`config.mk`:
```
export PLATFORM = ihp-sg13g2
export DESIGN_NAME = stream_gen_ctrl_flat
export DESIGN_NICKNAME = d
export VERILOG_FILES = /design/src/rtl/stream_gen_ctrl_if.sv /design/src/rtl/stream_gen_ctrl.sv /design/src/flat_wrapper.sv
export SDC_FILE = /design/constraint.sdc
export NUM_CORES = 1
export LEC_CHECK = 0
export ABC_AREA = 1
export BUFFER_PORTS_ARGS = -buffer_cell sg13g2_buf_4
export CAP_MARGIN = 20
export CORE_ASPECT_RATIO = 0.6
export CORE_MARGIN = 35
export CORE_UTILIZATION = 57
export DETAILED_ROUTE_END_ITERATION = 7
export PLACE_DENSITY_LB_ADDON = 0.2
export RECOVER_POWER = 25
export SYNTH_ARGS = -nofsm -noshare
export SYNTH_HDL_FRONTEND = slang
export SYNTH_SLANG_ARGS = --single-unit
```
`constraint.sdc`:
```
create_clock -name clk -period 1.6 [get_ports clk]
set_input_delay 0.32 -clock clk [delete_from_list [all_inputs] [get_ports clk]]
set_output_delay 0.32 -clock clk [all_outputs]
set_load 0.005 [all_outputs]
```
`src/rtl/stream_gen_ctrl_if.sv`:
```
// stream_gen_ctrl_if: control/handshake bundle between stream_gen_ctrl and its FIFO and counter neighbours
interface stream_gen_ctrl_if;
    logic        start;
    logic        stop;
    logic        fifo_almost_full;
    logic        fifo_full;
    logic        counter_en;
    logic        fifo_wr_en;
    logic        pkt_end;
    logic        busy;
    logic [15:0] pkt_count;
    logic        ovf_err;
    modport master (
        input  start, stop, fifo_almost_full, fifo_full,
        output counter_en, fifo_wr_en, pkt_end, busy, pkt_count, ovf_err
    );
    modport slave (
        output start, stop, fifo_almost_full, fifo_full,
        input  counter_en, fifo_wr_en, pkt_end, busy, pkt_count, ovf_err
    );
endinterface

```
`src/rtl/stream_gen_ctrl.sv`:
```
// stream_gen_ctrl: packetised write sequencer feeding a counter generator into a FIFO.
// Optional sticky overflow detector enabled by macro STREAM_GEN_OVF_CHECK_EN.
module stream_gen_ctrl #(
    parameter int PKT_LEN    = 256,
    parameter int GAP_CYCLES = 4,
    parameter int NUM_PKTS   = 0
) (
    input logic               clk,
    input logic               reset_,
    stream_gen_ctrl_if.master sg
);
    typedef enum logic [1:0] {IDLE, STREAM, GAP, DONE} state_t;
    state_t      state, state_nxt;
    logic [15:0] word_cnt, word_nxt, pkt_cnt, pkt_nxt;
    logic [7:0]  gap_cnt, gap_nxt;
    logic        stop_pend, stop_nxt, wr, last, busy_q;
    always_comb begin
        state_nxt = state;
        word_nxt  = word_cnt;
        pkt_nxt   = pkt_cnt;
        gap_nxt   = gap_cnt;
        stop_nxt  = stop_pend;
        wr        = 1'b0;
        last      = 1'b0;
        case (state)
            IDLE: if (sg.start && !sg.stop) begin
                state_nxt = STREAM;
                word_nxt  = 16'd0;
                pkt_nxt   = 16'd0;
            end
            STREAM: begin
                stop_nxt = stop_pend || sg.stop;
                wr       = !sg.fifo_almost_full;
                if (wr) begin
                    word_nxt = word_cnt + 16'd1;
                    if (word_cnt == 16'(PKT_LEN - 1)) begin
                        last     = 1'b1;
                        word_nxt = 16'd0;
                        pkt_nxt  = pkt_cnt + 16'd1;
                        gap_nxt  = 8'd0;
                        // a stop arriving on the final word still ends the run here
                        if (stop_nxt || (NUM_PKTS != 0 && pkt_nxt == 16'(NUM_PKTS)))
                            state_nxt = DONE;
                        else if (GAP_CYCLES > 0)
                            state_nxt = GAP;
                    end
                end
            end
            GAP: begin
                stop_nxt = stop_pend || sg.stop;
                gap_nxt  = gap_cnt + 8'd1;
                if (gap_cnt == 8'(GAP_CYCLES - 1))
                    state_nxt = stop_nxt ? DONE : STREAM;
            end
            DONE: begin
                state_nxt = IDLE;
                stop_nxt  = 1'b0;
            end
            default: state_nxt = IDLE;
        endcase
    end
    always_ff @(posedge clk or negedge reset_) begin
        if (!reset_) begin
            state     <= IDLE;
            word_cnt  <= 16'd0;
            pkt_cnt   <= 16'd0;
            gap_cnt   <= 8'd0;
            stop_pend <= 1'b0;
            busy_q    <= 1'b0;
        end else begin
            state     <= state_nxt;
            word_cnt  <= word_nxt;
            pkt_cnt   <= pkt_nxt;
            gap_cnt   <= gap_nxt;
            stop_pend <= stop_nxt;
            busy_q    <= state_nxt != IDLE;
        end
    end
    assign sg.counter_en = wr;
    assign sg.fifo_wr_en = wr;
    assign sg.pkt_end    = last;
    assign sg.busy       = busy_q;
    assign sg.pkt_count  = pkt_cnt;
`ifdef STREAM_GEN_OVF_CHECK_EN
    logic ovf;
    always_ff @(posedge clk or negedge reset_) begin
        if (!reset_)
            ovf <= 1'b0;
        else if (wr && sg.fifo_full)
            ovf <= 1'b1;
    end
    assign sg.ovf_err = ovf;
`else
    assign sg.ovf_err = 1'b0;
`endif
endmodule

```
`src/flat_wrapper.sv`:
```
// flat-port wrapper written by rule: the top's interface ports become plain ports
module stream_gen_ctrl_flat 
#(
    parameter int PKT_LEN    = 256,
    parameter int GAP_CYCLES = 4,
    parameter int NUM_PKTS   = 0
)
  (clk, reset_, sg_start, sg_stop, sg_fifo_almost_full, sg_fifo_full, sg_counter_en, sg_fifo_wr_en, sg_pkt_end, sg_busy, sg_pkt_count, sg_ovf_err);
  stream_gen_ctrl_if sg_i ();
  input logic clk;
  input logic reset_;
  input wire logic [$bits(sg_i.start)-1:0] sg_start;
  input wire logic [$bits(sg_i.stop)-1:0] sg_stop;
  input wire logic [$bits(sg_i.fifo_almost_full)-1:0] sg_fifo_almost_full;
  input wire logic [$bits(sg_i.fifo_full)-1:0] sg_fifo_full;
  output wire logic [$bits(sg_i.counter_en)-1:0] sg_counter_en;
  output wire logic [$bits(sg_i.fifo_wr_en)-1:0] sg_fifo_wr_en;
  output wire logic [$bits(sg_i.pkt_end)-1:0] sg_pkt_end;
  output wire logic [$bits(sg_i.busy)-1:0] sg_busy;
  output wire logic [$bits(sg_i.pkt_count)-1:0] sg_pkt_count;
  output wire logic [$bits(sg_i.ovf_err)-1:0] sg_ovf_err;
  assign sg_i.start = sg_start;
  assign sg_i.stop = sg_stop;
  assign sg_i.fifo_almost_full = sg_fifo_almost_full;
  assign sg_i.fifo_full = sg_fifo_full;
  assign sg_counter_en = sg_i.counter_en;
  assign sg_fifo_wr_en = sg_i.fifo_wr_en;
  assign sg_pkt_end = sg_i.pkt_end;
  assign sg_busy = sg_i.busy;
  assign sg_pkt_count = sg_i.pkt_count;
  assign sg_ovf_err = sg_i.ovf_err;
  stream_gen_ctrl #(.PKT_LEN(PKT_LEN), .GAP_CYCLES(GAP_CYCLES), .NUM_PKTS(NUM_PKTS)) u_core (.clk(clk), .reset_(reset_), .sg(sg_i));
endmodule
```
`ihp-sg13g2_excerpts/config.mk`:
```
# Excerpt of ihp-sg13g2/config.mk
# The design's config.mk overrides what is set with ?=.
export DONT_USE_CELLS += \
sg13g2_lgcp_1 \
sg13g2_sighold \
sg13g2_slgcp_1 \
sg13g2_dfrbp_2
export MIN_ROUTING_LAYER    ?= Metal2
export MAX_ROUTING_LAYER    ?= Metal5
```
`ihp-sg13g2_excerpts/tech.lef`:
```
# Excerpt of ihp-sg13g2/lef/sg13g2_tech.lef
LAYER Metal2
  TYPE ROUTING ;
  DIRECTION VERTICAL ;
  PITCH 0.48 ;
  WIDTH 0.20 ;
END Metal2
LAYER Metal3
  TYPE ROUTING ;
  DIRECTION HORIZONTAL ;
  PITCH 0.42 ;
  WIDTH 0.20 ;
END Metal3
LAYER Metal4
  TYPE ROUTING ;
  DIRECTION VERTICAL ;
  PITCH 0.48 ;
  WIDTH 0.20 ;
END Metal4
LAYER Metal5
  TYPE ROUTING ;
  DIRECTION HORIZONTAL ;
  PITCH 0.42 ;
  WIDTH 0.20 ;
END Metal5
# Excerpt of ihp-sg13g2/lef/sg13g2_stdcell.lef
SITE CoreSite
  CLASS CORE ;
  SIZE 0.48 BY 3.78 ;
END CoreSite
```
`ihp-sg13g2_excerpts/setRC.tcl`:
```
# Excerpt of ihp-sg13g2/setRC.tcl
# kohm/um and pF/um, for estimates until the routed wires are extracted.
set_layer_rc -layer Metal2 -resistance 2.53519E-03 -capacitance 1.69121E-04
set_layer_rc -layer Metal3 -resistance 1.54329E-03 -capacitance 1.82832E-04
set_layer_rc -layer Metal4 -resistance 6.31424E-04 -capacitance 1.66454E-04
set_layer_rc -layer Metal5 -resistance 6.84051E-04 -capacitance 8.57431E-05
set_wire_rc -signal -resistance 2.07259E-03 -capacitance 1.73072E-04
set_wire_rc -clock -resistance 2.48603E-03 -capacitance 1.44812E-04
```
`ihp-sg13g2_excerpts/cells.lib`:
```
/* An excerpt, not the whole library; the values are those that the flow read. It holds, for a
   selection of cell families, the type with the most total area after synthesis (run 1). It also
   covers part of the worst setup path after synthesis (run 1). Some of that path's arcs have their
   delay table, in full. Of an arc's conditions, only those that set its delay on the path are kept.
   The other tables are samples, cut to their first index points. Everything else is left out. */
/* ihp-sg13g2/lib/sg13g2_stdcell_typ_1p20V_25C.lib */
library (sg13g2_stdcell_typ_1p20V_25C) {
  delay_model : table_lookup;
  capacitive_load_unit (1,pf);
  leakage_power_unit : "1pW";
  time_unit : "1ns";
  voltage_unit : "1V";
  nom_temperature : 25;
  nom_voltage : 1.2;
  operating_conditions (sg13g2_stdcell_typ_1p20V_25C) {
    process : 1;
    temperature : 25;
    voltage : 1.2;
  }
  lu_table_template (TIMING_DELAY_7x7ds1) {
    variable_1 : input_net_transition;
    variable_2 : total_output_net_capacitance;
  }
  power_lut_template (passive_POWER_7x1ds1) {
    variable_1 : input_transition_time;
  }
  cell (sg13g2_a21oi_1) {
    area : 9.072;
    cell_leakage_power : 114.477;
    pin (Y) {
      direction : "output";
      function : "!((A1*A2)+B1)";
    }
    pin (A1) {
      direction : "input";
      capacitance : 0.00301392;
    }
    pin (A2) {
      direction : "input";
      capacitance : 0.00304949;
    }
    pin (B1) {
      direction : "input";
      capacitance : 0.00287829;
    }
  }
  cell (sg13g2_a21oi_2) {
    area : 14.5152;
    pin (Y) {
      direction : "output";
      function : "!((A1*A2)+B1)";
      timing () {
        related_pin : "B1";
        timing_sense : negative_unate;
        timing_type : combinational;
        when : "(A1 * !A2)";
        cell_rise (TIMING_DELAY_7x7ds1) {
          index_1 ("0.0186, 0.0966, 0.174, 0.3294, 0.6408, 1.263, 2.5074");
          index_2 ("0.001, 0.0468, 0.078, 0.1296, 0.216, 0.36, 0.6");
          values ( \
            "0.0401992, 0.177198, 0.267732, 0.416975, 0.666553, 1.08196, 1.77466", \
            "0.0660543, 0.212434, 0.303201, 0.452871, 0.702881, 1.11871, 1.81278", \
            "0.0811689, 0.246335, 0.338157, 0.487712, 0.737717, 1.15453, 1.84717", \
            "0.101726, 0.305888, 0.406276, 0.560024, 0.810386, 1.22611, 1.91903", \
            "0.129708, 0.396979, 0.519972, 0.694218, 0.957056, 1.37613, 2.06865", \
            "0.166471, 0.522301, 0.680492, 0.899651, 1.20706, 1.66057, 2.36242", \
            "0.214104, 0.6855, 0.900527, 1.18816, 1.58371, 2.13, 2.91472" \
          );
        }
      }
    }
    pin (A1) {
      direction : "input";
      capacitance : 0.00581304;
    }
    pin (A2) {
      direction : "input";
      capacitance : 0.00608028;
    }
    pin (B1) {
      direction : "input";
      capacitance : 0.00564011;
    }
  }
  cell (sg13g2_dfrbpq_1) {
    area : 48.9888;
    cell_leakage_power : 510.516;
    pin (Q) {
      direction : "output";
      function : "IQ";
    }
    pin (CLK) {
      direction : "input";
      capacitance : 0.00276968;
      internal_power () {
        rise_power (passive_POWER_7x1ds1) {
          index_1 ("0.0186, 0.0966");
          values ( \
            "0.0110468, 0.0106605" \
          );
        }
      }
    }
    pin (D) {
      direction : "input";
      capacitance : 0.00141962;
    }
    pin (RESET_B) {
      direction : "input";
      capacitance : 0.00508666;
    }
    ff (IQ,IQN) {
      clear : "RESET_B'";
      clocked_on : "CLK";
      next_state : "D";
    }
  }
  cell (sg13g2_inv_1) {
    area : 5.4432;
    cell_leakage_power : 63.0032;
    pin (Y) {
      direction : "output";
      function : "!(A)";
    }
    pin (A) {
      direction : "input";
      capacitance : 0.00286745;
    }
  }
  cell (sg13g2_nand2_1) {
    area : 7.2576;
    cell_leakage_power : 81.2456;
    pin (Y) {
      direction : "output";
      function : "!(A*B)";
    }
    pin (A) {
      direction : "input";
      capacitance : 0.00288593;
    }
    pin (B) {
      direction : "input";
      capacitance : 0.00297812;
    }
  }
  cell (sg13g2_nand2b_1) {
    area : 9.072;
    pin (Y) {
      direction : "output";
      function : "!(!A_N*B)";
      timing () {
        related_pin : "B";
        timing_sense : negative_unate;
        timing_type : combinational;
        cell_rise (TIMING_DELAY_7x7ds1) {
          index_1 ("0.0186, 0.0966, 0.174, 0.3294, 0.6408, 1.263, 2.5074");
          index_2 ("0.001, 0.0234, 0.039, 0.0648, 0.108, 0.18, 0.3");
          values ( \
            "0.0261567, 0.0904872, 0.133911, 0.205497, 0.325273, 0.524883, 0.85685", \
            "0.0523392, 0.133828, 0.178331, 0.250164, 0.369948, 0.569893, 0.901993", \
            "0.0661732, 0.168479, 0.217948, 0.292339, 0.412477, 0.611799, 0.94405", \
            "0.0846568, 0.222798, 0.284512, 0.370442, 0.498059, 0.700032, 1.03219", \
            "0.107456, 0.302077, 0.38495, 0.496777, 0.649932, 0.870633, 1.21111", \
            "0.133244, 0.404969, 0.52356, 0.674861, 0.878904, 1.1514, 1.53669", \
            "0.157814, 0.532113, 0.700797, 0.920418, 1.20266, 1.57268, 2.06406" \
          );
        }
      }
    }
    pin (A_N) {
      direction : "input";
      capacitance : 0.00224218;
    }
    pin (B) {
      direction : "input";
      capacitance : 0.00302537;
    }
  }
  cell (sg13g2_nor2_1) {
    area : 7.2576;
    cell_leakage_power : 82.9235;
    pin (Y) {
      direction : "output";
      function : "!(A+B)";
    }
    pin (A) {
      direction : "input";
      capacitance : 0.00304068;
    }
    pin (B) {
      direction : "input";
      capacitance : 0.00291906;
    }
  }
}
```
# Yosys cells after proc, flatten, opt, wreduce, memory -nomap -nowiden
# Cells that the tools add are included.
dict set report word_totals {
  regBits 44
  latch_bits 0
  ramBits 0
  mem_bits_ro 0
  input_bits 6
  out_inout_bits 21
  word_cells 52
  memories 0
}
dict set report op_classes {
  addsub 3
  n_mul 0
  div 0
  magnitude_cmp 0
  eq_ne 8
  shift 0
  muxes 22
  bitwise 0
  n_reduce_logical 13
}
# op count
set ops {}
lappend ops {{2-to-1 mux 16 bit} 5}
lappend ops {{one-hot mux 16 bit (2 select lines)} 2}
lappend ops {{adder 16 x 1 -> 16 bit, second input constant} 2}
lappend ops {{equality test 16 x 8 -> 1 bit, second input constant} 1}
lappend ops {{2-to-1 mux 8 bit} 2}
lappend ops {{one-hot mux 8 bit (2 select lines)} 1}
lappend ops {{2-to-1 mux 2 bit} 5}
lappend ops {{adder 8 x 1 -> 8 bit, second input constant} 1}
lappend ops {{equality test 8 x 2 -> 1 bit, second input constant} 1}
lappend ops {{one-hot mux 2 bit (4 select lines)} 1}
lappend ops {{nonzero test 2 bit} 4}
lappend ops {{AND reduction 3 bit} 2}
lappend ops {{2-to-1 mux 1 bit} 5}
lappend ops {{equality test 2 bit, second input constant} 2}
lappend ops {{!= test 2 x 1 -> 1 bit, second input constant} 2}
lappend ops {{AND reduction 4 bit} 1}
lappend ops {{equality test 2 x 1 -> 1 bit, second input constant} 1}
lappend ops {{zero test 1 bit} 2}
lappend ops {{zero test 2 bit} 1}
lappend ops {{!= test 2 bit, second input constant} 1}
lappend ops {{one-hot mux 1 bit (2 select lines)} 1}
lappend ops {{OR reduction 2 bit} 1}
lappend ops {{logical AND 1 bit} 1}
lappend ops {{logical OR 1 bit} 1}

# Longest topological paths before layout
# Gate-level depths: netlist (run 1).
dict set report depth {
  depth_word 6
  mapped_depth 13
  depth_no_buf 13
}

# Worst setup path after synthesis (run 1)
# Ideal clock, no wire load.
dict set report synth_path {
  path_type {input to register}
  from {input port sg_stop}
  to {register u_core.pkt_cnt[15], in the netlist u_core.sg.pkt_count[15]}
  setup_ns 0.119
  arrival_ns 1.120
  required_ns 1.481
  slack_ns 0.361
  stages 8
  path_buffers 0
  cell_sequence {nor2_1 > a21oi_2 > a21oi_2 > nand3_1 > nor3_2 > nand2_1 > nand2b_1 > nor2b_2}
}
dict set report synth_between {
  elab_chain_cells 4
}
# item line_no
set synth_lines {}
lappend synth_lines {{start: declaration} flat_wrapper.sv:13} ;# input wire logic [$bits(sg_i.stop)-1:0] sg_stop;
lappend synth_lines {{zero test 1 bit} stream_gen_ctrl.sv:26} ;# IDLE: if (sg.start && !sg.stop) begin
lappend synth_lines {{logical AND 1 bit} stream_gen_ctrl.sv:26}
lappend synth_lines {{!= test 2 x 1 -> 1 bit (no line)} -}
lappend synth_lines {{AND reduction 4 bit (no line)} -}
lappend synth_lines {{end signal: assignment} stream_gen_ctrl.sv:73} ;# pkt_cnt <= pkt_nxt;
lappend synth_lines {{end: declaration} stream_gen_ctrl.sv:14} ;# logic [15:0] word_cnt, word_nxt, pkt_cnt, pkt_nxt;
# No other way between the ends.
# A chain may end at the register's enable or synchronous reset.

# Worst setup path after layout (run 1)
dict set report layout_path {
  from {register u_core.word_cnt[1]}
  to {output port sg_pkt_end}
}
dict set report layout_between {
  elab_chain_cells 4
}
# item line_no
set layout_lines {}
lappend layout_lines {{start: declaration} stream_gen_ctrl.sv:14}
lappend layout_lines {{start signal: assignment} stream_gen_ctrl.sv:72} ;# word_cnt <= word_nxt;
lappend layout_lines {{equality test 16 x 8 -> 1 bit} stream_gen_ctrl.sv:36} ;# if (word_cnt == 16'(PKT_LEN - 1)) begin
lappend layout_lines {{2-to-1 mux 1 bit} stream_gen_ctrl.sv:36}
lappend layout_lines {{2-to-1 mux 1 bit} stream_gen_ctrl.sv:34} ;# if (wr) begin
lappend layout_lines {{2-to-1 mux 1 bit} stream_gen_ctrl.sv:25} ;# case (state)
lappend layout_lines {{end: declaration} flat_wrapper.sv:18} ;# output wire logic [$bits(sg_i.pkt_end)-1:0] sg_pkt_end;
# No other way between the ends.

# Cells and area after synthesis (run 1), for the excerpt's cell types
# cell count area_um2
set synth_cell_usage {}
lappend synth_cell_usage {dfrbpq_1 44 2155.5}
lappend synth_cell_usage {nor2_1 47 341.1}
lappend synth_cell_usage {nand2_1 35 254.0}
lappend synth_cell_usage {inv_1 41 223.2}
lappend synth_cell_usage {a21oi_1 17 154.2}
lappend synth_cell_usage {a21oi_2 2 29.0}
lappend synth_cell_usage {nand2b_1 3 27.2}
lappend synth_cell_usage {{other types (20)} 82 798.3}
lappend synth_cell_usage {total 271 3982.6}

# Slew, load and delay along the worst setup path after synthesis (run 1)
# Ideal clock, no wire load.
dict set report synth_launch {
  path_type {input to register}
  input_arrival_ns 0.3200
}
# cell pins edge_in_out input_slew_ns output_load_pF arc_delay_ns
set synth_path_arcs {}
lappend synth_path_arcs {nor2_1 B->Y fall->rise 0.0000 0.0058 0.0575}
lappend synth_path_arcs {a21oi_2 A1->Y rise->fall 0.0689 0.0081 0.0704}
lappend synth_path_arcs {a21oi_2 B1->Y fall->rise 0.0513 0.0347 0.1547}
lappend synth_path_arcs {nand3_1 B->Y rise->fall 0.1693 0.0164 0.2038}
lappend synth_path_arcs {nor3_2 C->Y fall->rise 0.1683 0.0088 0.1215}
lappend synth_path_arcs {nand2_1 A->Y rise->fall 0.1118 0.0029 0.0654}
lappend synth_path_arcs {nand2b_1 B->Y fall->rise 0.0464 0.0027 0.0409}
lappend synth_path_arcs {nor2b_2 B_N->Y rise->rise 0.0313 0.0014 0.0860}
dict set report synth_capture {
  arrival_ns 1.1201
  required_ns 1.4808
  slack_ns 0.3607
}

==> results of run 1 <==
[worst max-delay path, cell delays in order (launching register included)]
cell and delay [ps]:
dfrbpq_1 210, nand2_1 70, nor2b_1 60, nand2_1 90
nor2b_2 100, nand2_1 110, nor2_2 130, buf_4 130
[state kept, by name (all words and copies together) (netlist names)]
signal,flops
u_core.sg.busy,1
u_core.word_cnt,16
u_core.gap_cnt,8
u_core.state,2
u_core.sg.pkt_count,16
u_core.stop_pend,1
[synthesized netlist by cell type (2+ instances only)]
master / n
nor2_1: 47
dfrbpq_1: 44
inv_1: 41
nand2_1: 35
nor3_1: 19
a21oi_1: 17
o21ai_1: 17
nand3_1: 13
nor2b_1: 5
and2_1: 3
buf_1: 3
nand2b_1: 3
nor2_2: 3
nor2b_2: 3
a21oi_2: 2
inv_4: 2
nand2_2: 2
nand4_1: 2
nor4_1: 2
[final timing paths]
| check | startpoint | end | slack (ps) | cells after the start |
|---|---|---|---|---|
| max | u_core.word_cnt[1]$_DFFE_PN0P_ | sg_pkt_end | 140 | 7 |
| min | u_core.word_cnt[4]$_DFFE_PN0P_ | u_core.word_cnt[4]$_DFFE_PN0P_ | 290 | 2 |
| max reg2reg | u_core.gap_cnt[0]$_DFFE_PN0P_ | u_core.gap_cnt[7]$_DFFE_PN0P_ | 190 | 9 |
| min reg2reg | u_core.word_cnt[4]$_DFFE_PN0P_ | u_core.word_cnt[4]$_DFFE_PN0P_ | 290 | 2 |
| max in group asynchronous | reset_ | u_core.word_cnt[2]$_DFFE_PN0P_ | 630 | 3 |
| min in group asynchronous | reset_ | u_core.gap_cnt[5]$_DFFE_PN0P_ | 440 | 1 |
[power breakdown]
part	total, µW	switching, µW	internal, µW
clock network	456	242	214
logic	242	128	114
registers	1690	57.7	1630
total	2390	428	1960
[timing repair]
item,in CTS,in global routing
endpoints found under the setup margin,0,1
endpoints found under the hold margin,0,0
hold buffers,0,0
resized for setup,0,1
[stage by stage]
step                setup WS, ps  hold WS (ps)
floorplan                    361           265
global placement             177           280
detailed placement           122           281
CTS                         33.1           296
global route                16.9           302
finish                       144           291
[metal layers]
layer | GRT usage | up-vias | share of wire | wire length (µm)
Metal5 | 0 | - | 0 | 0
Metal4 | 0.00167 | 0 | 0.035 | 249
Metal3 | 0.0734 | 57 | 0.49 | 3470
Metal2 | 0.0917 | 843 | 0.48 | 3380
Metal1 | - | 994 | - | -
[logic make-up after synthesis]
| group | count (synthesis) | synth area share |
|---|---|---|
| flip-flops | 44 | 0.541 |
| other | 1 | 0.00182 |
| AO/OA/AOI/OAI | 38 | 0.0916 |
| AND/OR/NAND/NOR | 140 | 0.294 |
| buffers and inverters | 48 | 0.0711 |
[final cells by class]
type	count	area [µm²]	area share
multi-input combinational	178	1540	0.337
tie	1	7.26	0.00159
sequential	44	2160	0.472
clock inverter	4	21.8	0.00477
timing repair buffer	40	459	0.101
clock buffer	9	131	0.0286
inverter	44	252	0.0552
==> metrics, run 1 <==
average cell area after synthesis 14.7 µm²; Mapped Nets 277; Avg WL per Cell 22.2 µm; antenna violation net count after detailed routing 0; Tmin final 1460 ps; most common cell after layout, fill and taps aside nor2_1; Post-DP HPWL 5670 µm; CP startpoint kind flop; Yosys Warn Count 1; Power Density 523 nW/µm²; Seq/Total Area, Yosys 0.541; CTS tree built; final core utilization 0.702; Pwr Total 2390 µW; Nets 324; vias per cell 5.92; Clock Tree Root buf_4; Non-Filler Instances 320; Clock Skew 7.07 ps; total grt overflow 0; most frequent cells in the layout 46 x nor2_1, 45 x inv_1, 44 x dfrbpq_1, 35 x nand2_1, 32 x buf_4; die area 24000 µm²; register bit total from synthesis 44; core footprint 6500 µm²; status completed; Max Slew Vio Count 0; final hold vios 0; TNS Setup 0 ps; Max transition margin 0.890; Arrival @ worst endpoint 1140 ps; VDD IR max 3.59 mV; Ports 27; Tapcells 0; clk buf depth 2; final setup violation count 0; worst min-delay path class flop to flop; First-pass DRT Iterations 4; first-pass GRT wire length 11500 µm; row count 16; chip height 135 µm; vias 1894; leakage 0.147 µW; Placed Cells incl. Taps 307; Tcrit/Tclk final 0.910; Max Fclk 687 MHz; synth unique cells 27; Yosys top cell by area dfrbpq_1; Num Clock Sinks 44; commonest register cell after synthesis dfrbpq_1; H-Tree Depth 3; CP Data Required Time 1280 ps; Worst Tran Pin Value 275 ps; final WL 7090 µm; CP Capture Type primary output; PortBufs 24; pin count of the biggest net entering global routing 9; Finished Cell Area 4570 µm²; initial antenna violation count 0; later-pin clock latency in the skew report 230 ps; Post-DP Area 4430 µm²; GRT Util Overall 0.0412; RSZ-0062 raised after global routing no; CP Max Fanout 4; max-fanout violation count 0; Post-Synthesis Cell Area 3980 µm²; fillers 313; max cap viols 0; GPL Wtd Cong 0.494; Antenna Cells 0; vias in the first global route 1931; Initial Util 0.612; Synth Instances 271; synth top area cells dfrbpq_1 54%, nor2_1 8.6%, nand2_1 6.4%, inv_1 5.6%, nor3_1 4.3%; critical path class flop to primary output; DRC errors left 0; drt first-iter violations 92; CTS buffer count 9; area grow syn2layout 14.7%; Clock transition at path regs 50 ps; die width 178 µm; Setup Buffers After CTS 0; share of the synthesized area in the top cell type 0.541; layout cell share with drive strength beyond 1 0.153
Note: power is estimated with default switching activity, not from simulation.
==> run 2: changes to the inputs <==
Settings changed: CORE_MARGIN 35 to 24.
==> metrics, run 2 (same netlist as run 1, synthesis figures left out) <==
clk buf depth 2 (unchanged); RSZ-0062 raised after global routing no; hold_buf cts 0 (unchanged); Arrival @ worst endpoint 1100 ps (-40 ps); pin count of the biggest net entering global routing 9 (unchanged); DRC errors left 0 (unchanged); Metal4 Use GR 0 (-0.00167); GR Util Metal2 0.137 (+0.0453); max-fanout violation count 0 (unchanged); Num Clock Sinks 44 (unchanged); PortBufs 24 (unchanged); core footprint 6500 µm² (unchanged); TNS Setup 0 ps (unchanged); antenna violation net count after detailed routing 0 (unchanged); Sequential Power Share 0.710 (+0.002); final WL 6860 µm (-3.3%); global routing usage on Metal3 0.0976 (+0.0242); Max Fclk 704 MHz (+2.5%); VDD IR max 3.62 mV (+0.87%); Clock transition at path regs 50 ps (about the same); chip height 113 µm (-16%); Clock Tree Root buf_4; most common cell after layout, fill and taps aside nor2_1; Post-DP Area 4420 µm² (-0.16%); fillers 318 (+1.6%); CTS tree built; Nets 324 (unchanged); CP dominant cell by count nand2_1; Pwr Total 2380 µW (-0.29%); final core utilization 0.702 (unchanged); H-Tree Depth 3 (unchanged); max cap viols 0 (unchanged); final setup violation count 0 (unchanged); CP Cell Sequence nand2_1, nor2b_1, nand2_1, nor2b_2, nand2_1, nor2_2, buf_4; Internal 1960 µW (about the same); Hold Crit Depth 2 (unchanged); layout cell share with drive strength beyond 1 0.153 (unchanged); Max Slew Vio Count 0 (unchanged); Avg WL per Cell 21.4 µm (-3.3%); Ports 27 (unchanged); GR peak layer Metal2; drt first-iter violations 75 (-18%); critical path class flop to primary output; Net Sw Power 420 µW (-1.8%); Finished Cell Area 4570 µm² (unchanged); register cell area after layout 2160 µm² (unchanged); Slowest-stage cell, CP dfrbpq_1; Setup Buffers After CTS 0 (unchanged); worst path bufs/invs 1 (unchanged); First-pass DRT Iterations 4 (unchanged); leakage 0.147 µW (about the same); Comb pwr share 0.101 (about the same); CP Data Required Time 1280 ps (about the same); Antenna Cells 0 (unchanged); Max transition margin 0.898 (+0.00781); r2r setup slk 200 ps (about the same); switch share 0.177 (-0.00275); vias 1817 (-4.1%); GRT Util Overall 0.0575 (+0.0163); Post-DP HPWL 5520 µm (-2.6%); die width 156 µm (-12%); CP Max Fanout 4 (unchanged); worst min-delay path class flop to flop; most frequent cells in the layout 46 x nor2_1, 45 x inv_1, 44 x dfrbpq_1, 35 x nand2_1, 32 x buf_4; vias per cell 5.68 (-4.1%); GPL Wtd Cong 0.485 (-1.7%); Tmin final 1420 ps (-35.2 ps); Worst Reg-to-Reg Cells 12 (+3); CP peak stage delay 210 ps (about the same); first-pass GRT wire length 11300 µm (-1.8%); Initial Util 0.612 (unchanged); Worst Tran Pin Value 255 ps (-19.6 ps); status completed; area grow syn2layout 14.7% (unchanged); CP Capture Type primary output; vias in the first global route 1895 (-1.9%); CTS buffer count 9 (unchanged); later-pin clock latency in the skew report 230 ps (about the same); Power Density 521 nW/µm² (-0.29%); die area 17600 µm² (-27%); total grt overflow 0 (unchanged); Tcrit/Tclk final 0.888 (-0.0220); final hold vios 0 (unchanged); initial antenna violation count 0 (unchanged); post-CTS sizing 0 (unchanged); Clock Skew 6.39 ps (-0.682 ps); CP delay by family, top simple AND/OR/NAND/NOR gates; power share of the clock group 0.189 (-0.002); CP startpoint kind flop; Worst path depth 7 (unchanged); row count 16 (unchanged); area of the multi-input gates 1540 µm² (unchanged); Tapcells 0 (unchanged)
==> run 2: layout make-up <==
type	instances	share of cell area
clock buffers	9	0.0286
clock inverters	4	0.00477
inverters	44	0.0552
multi-input cells	178	0.337
flip-flops and latches	44	0.472
tie cells	1	0.00159
repair buffers	40	0.101
==> run 2: final timing paths <==
kind                                           startpoint                             endpoint
max                        u_core.word_cnt[1]$_DFFE_PN0P_                           sg_pkt_end
min                        u_core.word_cnt[4]$_DFFE_PN0P_       u_core.word_cnt[4]$_DFFE_PN0P_
max reg2reg                u_core.word_cnt[1]$_DFFE_PN0P_   u_core.sg.pkt_count[3]$_DFFE_PN0P_
min reg2reg                u_core.word_cnt[4]$_DFFE_PN0P_       u_core.word_cnt[4]$_DFFE_PN0P_
max in group asynchronous                          reset_  u_core.sg.pkt_count[12]$_DFFE_PN0P_
min in group asynchronous                          reset_   u_core.sg.pkt_count[3]$_DFFE_PN0P_
==> run 2: metal layers <==
metal,vias up,share of wire,routed length (µm)
Metal5,-,0,0
Metal4,0,0.020,138
Metal3,36,0.47,3230
Metal2,782,0.51,3500
Metal1,999,-,-
==> run 2: worst reg2reg max path, stage delays in order, from the launching register on <==
cell	delay (ps)
dfrbpq_1	210
nand2_1	60
nor2b_1	60
nand2_1	80
nor2b_2	90
nand2_1	110
nand2_1	100
nand2_1	60
buf_2	130
buf_1	130
nor2_1	110
nor2_1	50
nor3_1	70
==> run 2: stage by stage <==
step                      hold slack [ps]  setup slack (ps)  instances
after CTS                             295              56.3        320
final                                 292               179        320
after detailed placement              281               140        307
after floorplan                       265               361        271
after global routing                  304              24.2        320
after global placement                279               165        307
==> run 2: power groups by stage <==
| stage | logic [µW] | registers (µW) | clock network (µW) |
|---|---|---|---|
| finish | 240 | 1690 | 450 |
| global route | 272 | 1700 | 501 |
| CTS | 243 | 1690 | 461 |
| detailed placement | 241 | 1710 | 0 |
| global placement | 234 | 1700 | 0 |
| floorplan | 160 | 1690 | 0 |
==> run 3: changes to the inputs <==
Settings changed: RECOVER_POWER 25 to default.
==> metrics, run 3 (same netlist as run 1, synthesis figures left out) <==
Setup Buffers After CTS 0 (unchanged); status completed; final WL 6860 µm (about the same); Antenna Cells 0 (unchanged); critical path class flop to primary output; Tapcells 0 (unchanged); vias 1816 (-0.055%); CP Max Fanout 4 (unchanged); GRT Util Overall 0.0575 (unchanged); Power Density 520 nW/µm² (-0.12%); area grow syn2layout 14.9%; Initial Util 0.612 (unchanged); Metal4 Use GR 0 (unchanged); Ports 27 (unchanged); die area 17600 µm² (unchanged); vias in the first global route 1895 (unchanged); GR peak layer Metal2; CTS tree built; most frequent cells in the layout 46 x nor2_1, 45 x inv_1, 44 x dfrbpq_1, 35 x nand2_1, 33 x buf_4; DRC errors left 0 (unchanged); layout cell share with drive strength beyond 1 0.156 (+0.00312); Post-DP HPWL 5520 µm (unchanged); Tcrit/Tclk final 0.888 (unchanged); pin count of the biggest net entering global routing 9 (unchanged); most common cell after layout, fill and taps aside nor2_1; Max Fclk 704 MHz (unchanged); clk buf depth 2 (unchanged); row count 16 (unchanged); first-pass GRT wire length 11300 µm (unchanged); Max Slew Vio Count 0 (unchanged); die width 156 µm (unchanged); Avg WL per Cell 21.4 µm (about the same); initial antenna violation count 0 (unchanged); pre-CTS setup slack 140 ps (unchanged); later-pin clock latency in the skew report 230 ps (about the same); Clock Skew 6.47 ps (+0.0805 ps); CP Capture Type primary output; Num Clock Sinks 44 (unchanged); global routing usage on Metal3 0.0976 (unchanged); First-pass DRT Iterations 4 (unchanged); GR Util Metal2 0.137 (unchanged); Nets 324 (unchanged); drt first-iter violations 83 (+11%); total grt overflow 0 (unchanged); antenna violation net count after detailed routing 0 (unchanged); CP startpoint kind flop; PortBufs 24 (unchanged); CP Data Required Time 1280 ps (about the same); Pwr Total 2380 µW (about the same); chip height 113 µm (unchanged); VDD IR max 3.62 mV (about the same); vias per cell 5.68 (about the same); core footprint 6500 µm² (unchanged); max-fanout violation count 0 (unchanged); H-Tree Depth 3 (unchanged); final setup violation count 0 (unchanged); leakage 0.147 µW (-0.11%); Hold Slack 292 ps (+0.0260 ps); final worst slack 179 ps (unchanged); GPL Wtd Cong 0.485 (unchanged); worst min-delay path class flop to flop; Arrival @ worst endpoint 1100 ps (about the same); Clock transition at path regs 50 ps (about the same); Max transition margin 0.898 (unchanged); Clock Tree Root buf_4; final hold vios 0 (unchanged); Tmin final 1420 ps (unchanged); TNS Setup 0 ps (unchanged); Worst Tran Pin Value 255 ps (unchanged); r2r setup slk 200 ps (about the same); CTS buffer count 9 (unchanged); max cap viols 0 (unchanged); RSZ-0062 raised after global routing no
run 3: cell count changes in the layout (fill, tap and decap cells not counted):
cell and delta:
buf_4 +1, buf_1 -1
run 3: through the flow:
stage          area [µm²]  std cells   util
6_report             4570        320  0.703
5_1_grt              4570        320  0.703
4_1_cts              4570        320  0.703
3_5_place_dp         4420        307  0.679
3_3_place_gp         4420        307  0.679
2_1_floorplan        3980        271      -
run 3: timing repair:
item / in CTS / in global routing
resized for setup: 0 / 1
endpoints found under the setup margin: 0 / 1
hold buffers: 0 / 0
run 3: cell type report:
type / count / area, µm²
clock buffer: 9 / 131
clock inverter: 4 / 21.8
fill: 317 / 1930
inverter: 44 / 252
multi-input combinational: 178 / 1540
sequential: 44 / 2160
tie: 1 / 7.26
timing repair buffer: 40 / 466
run 3: report_power, final:
part | total (µW) | switching, µW | internal, µW
clock network | 451 | 237 | 214
registers | 1690 | 57.6 | 1630
logic | 241 | 126 | 115
run 3: metal layers:
metal | share of wire | routed length (µm) | vias to the layer above
Metal4 | 0.020 | 137 | 0
Metal5 | 0 | 0 | -
Metal3 | 0.47 | 3230 | 36
Metal2 | 0.51 | 3500 | 781
Metal1 | - | - | 999
run 3: worst paths after layout:
kind,from,endpoint,depth (start not counted)
worst max register to register,u_core.word_cnt[1]$_DFFE_PN0P_,u_core.sg.pkt_count[3]$_DFFE_PN0P_,12
min in group asynchronous,reset_,u_core.sg.pkt_count[3]$_DFFE_PN0P_,2
worst min-delay path,u_core.word_cnt[4]$_DFFE_PN0P_,u_core.word_cnt[4]$_DFFE_PN0P_,2
worst min register to register,u_core.word_cnt[4]$_DFFE_PN0P_,u_core.word_cnt[4]$_DFFE_PN0P_,2
max in group asynchronous,reset_,u_core.sg.pkt_count[12]$_DFFE_PN0P_,2
worst max-delay path,u_core.word_cnt[1]$_DFFE_PN0P_,sg_pkt_end,7
run 3: critical path, stage by stage (launching register included):
cell and delay [ps]:
dfrbpq_1 210, nand2_1 60, nor2b_1 60, nand2_1 80
nor2b_2 90, nand2_1 110, nor2_2 130, buf_4 130
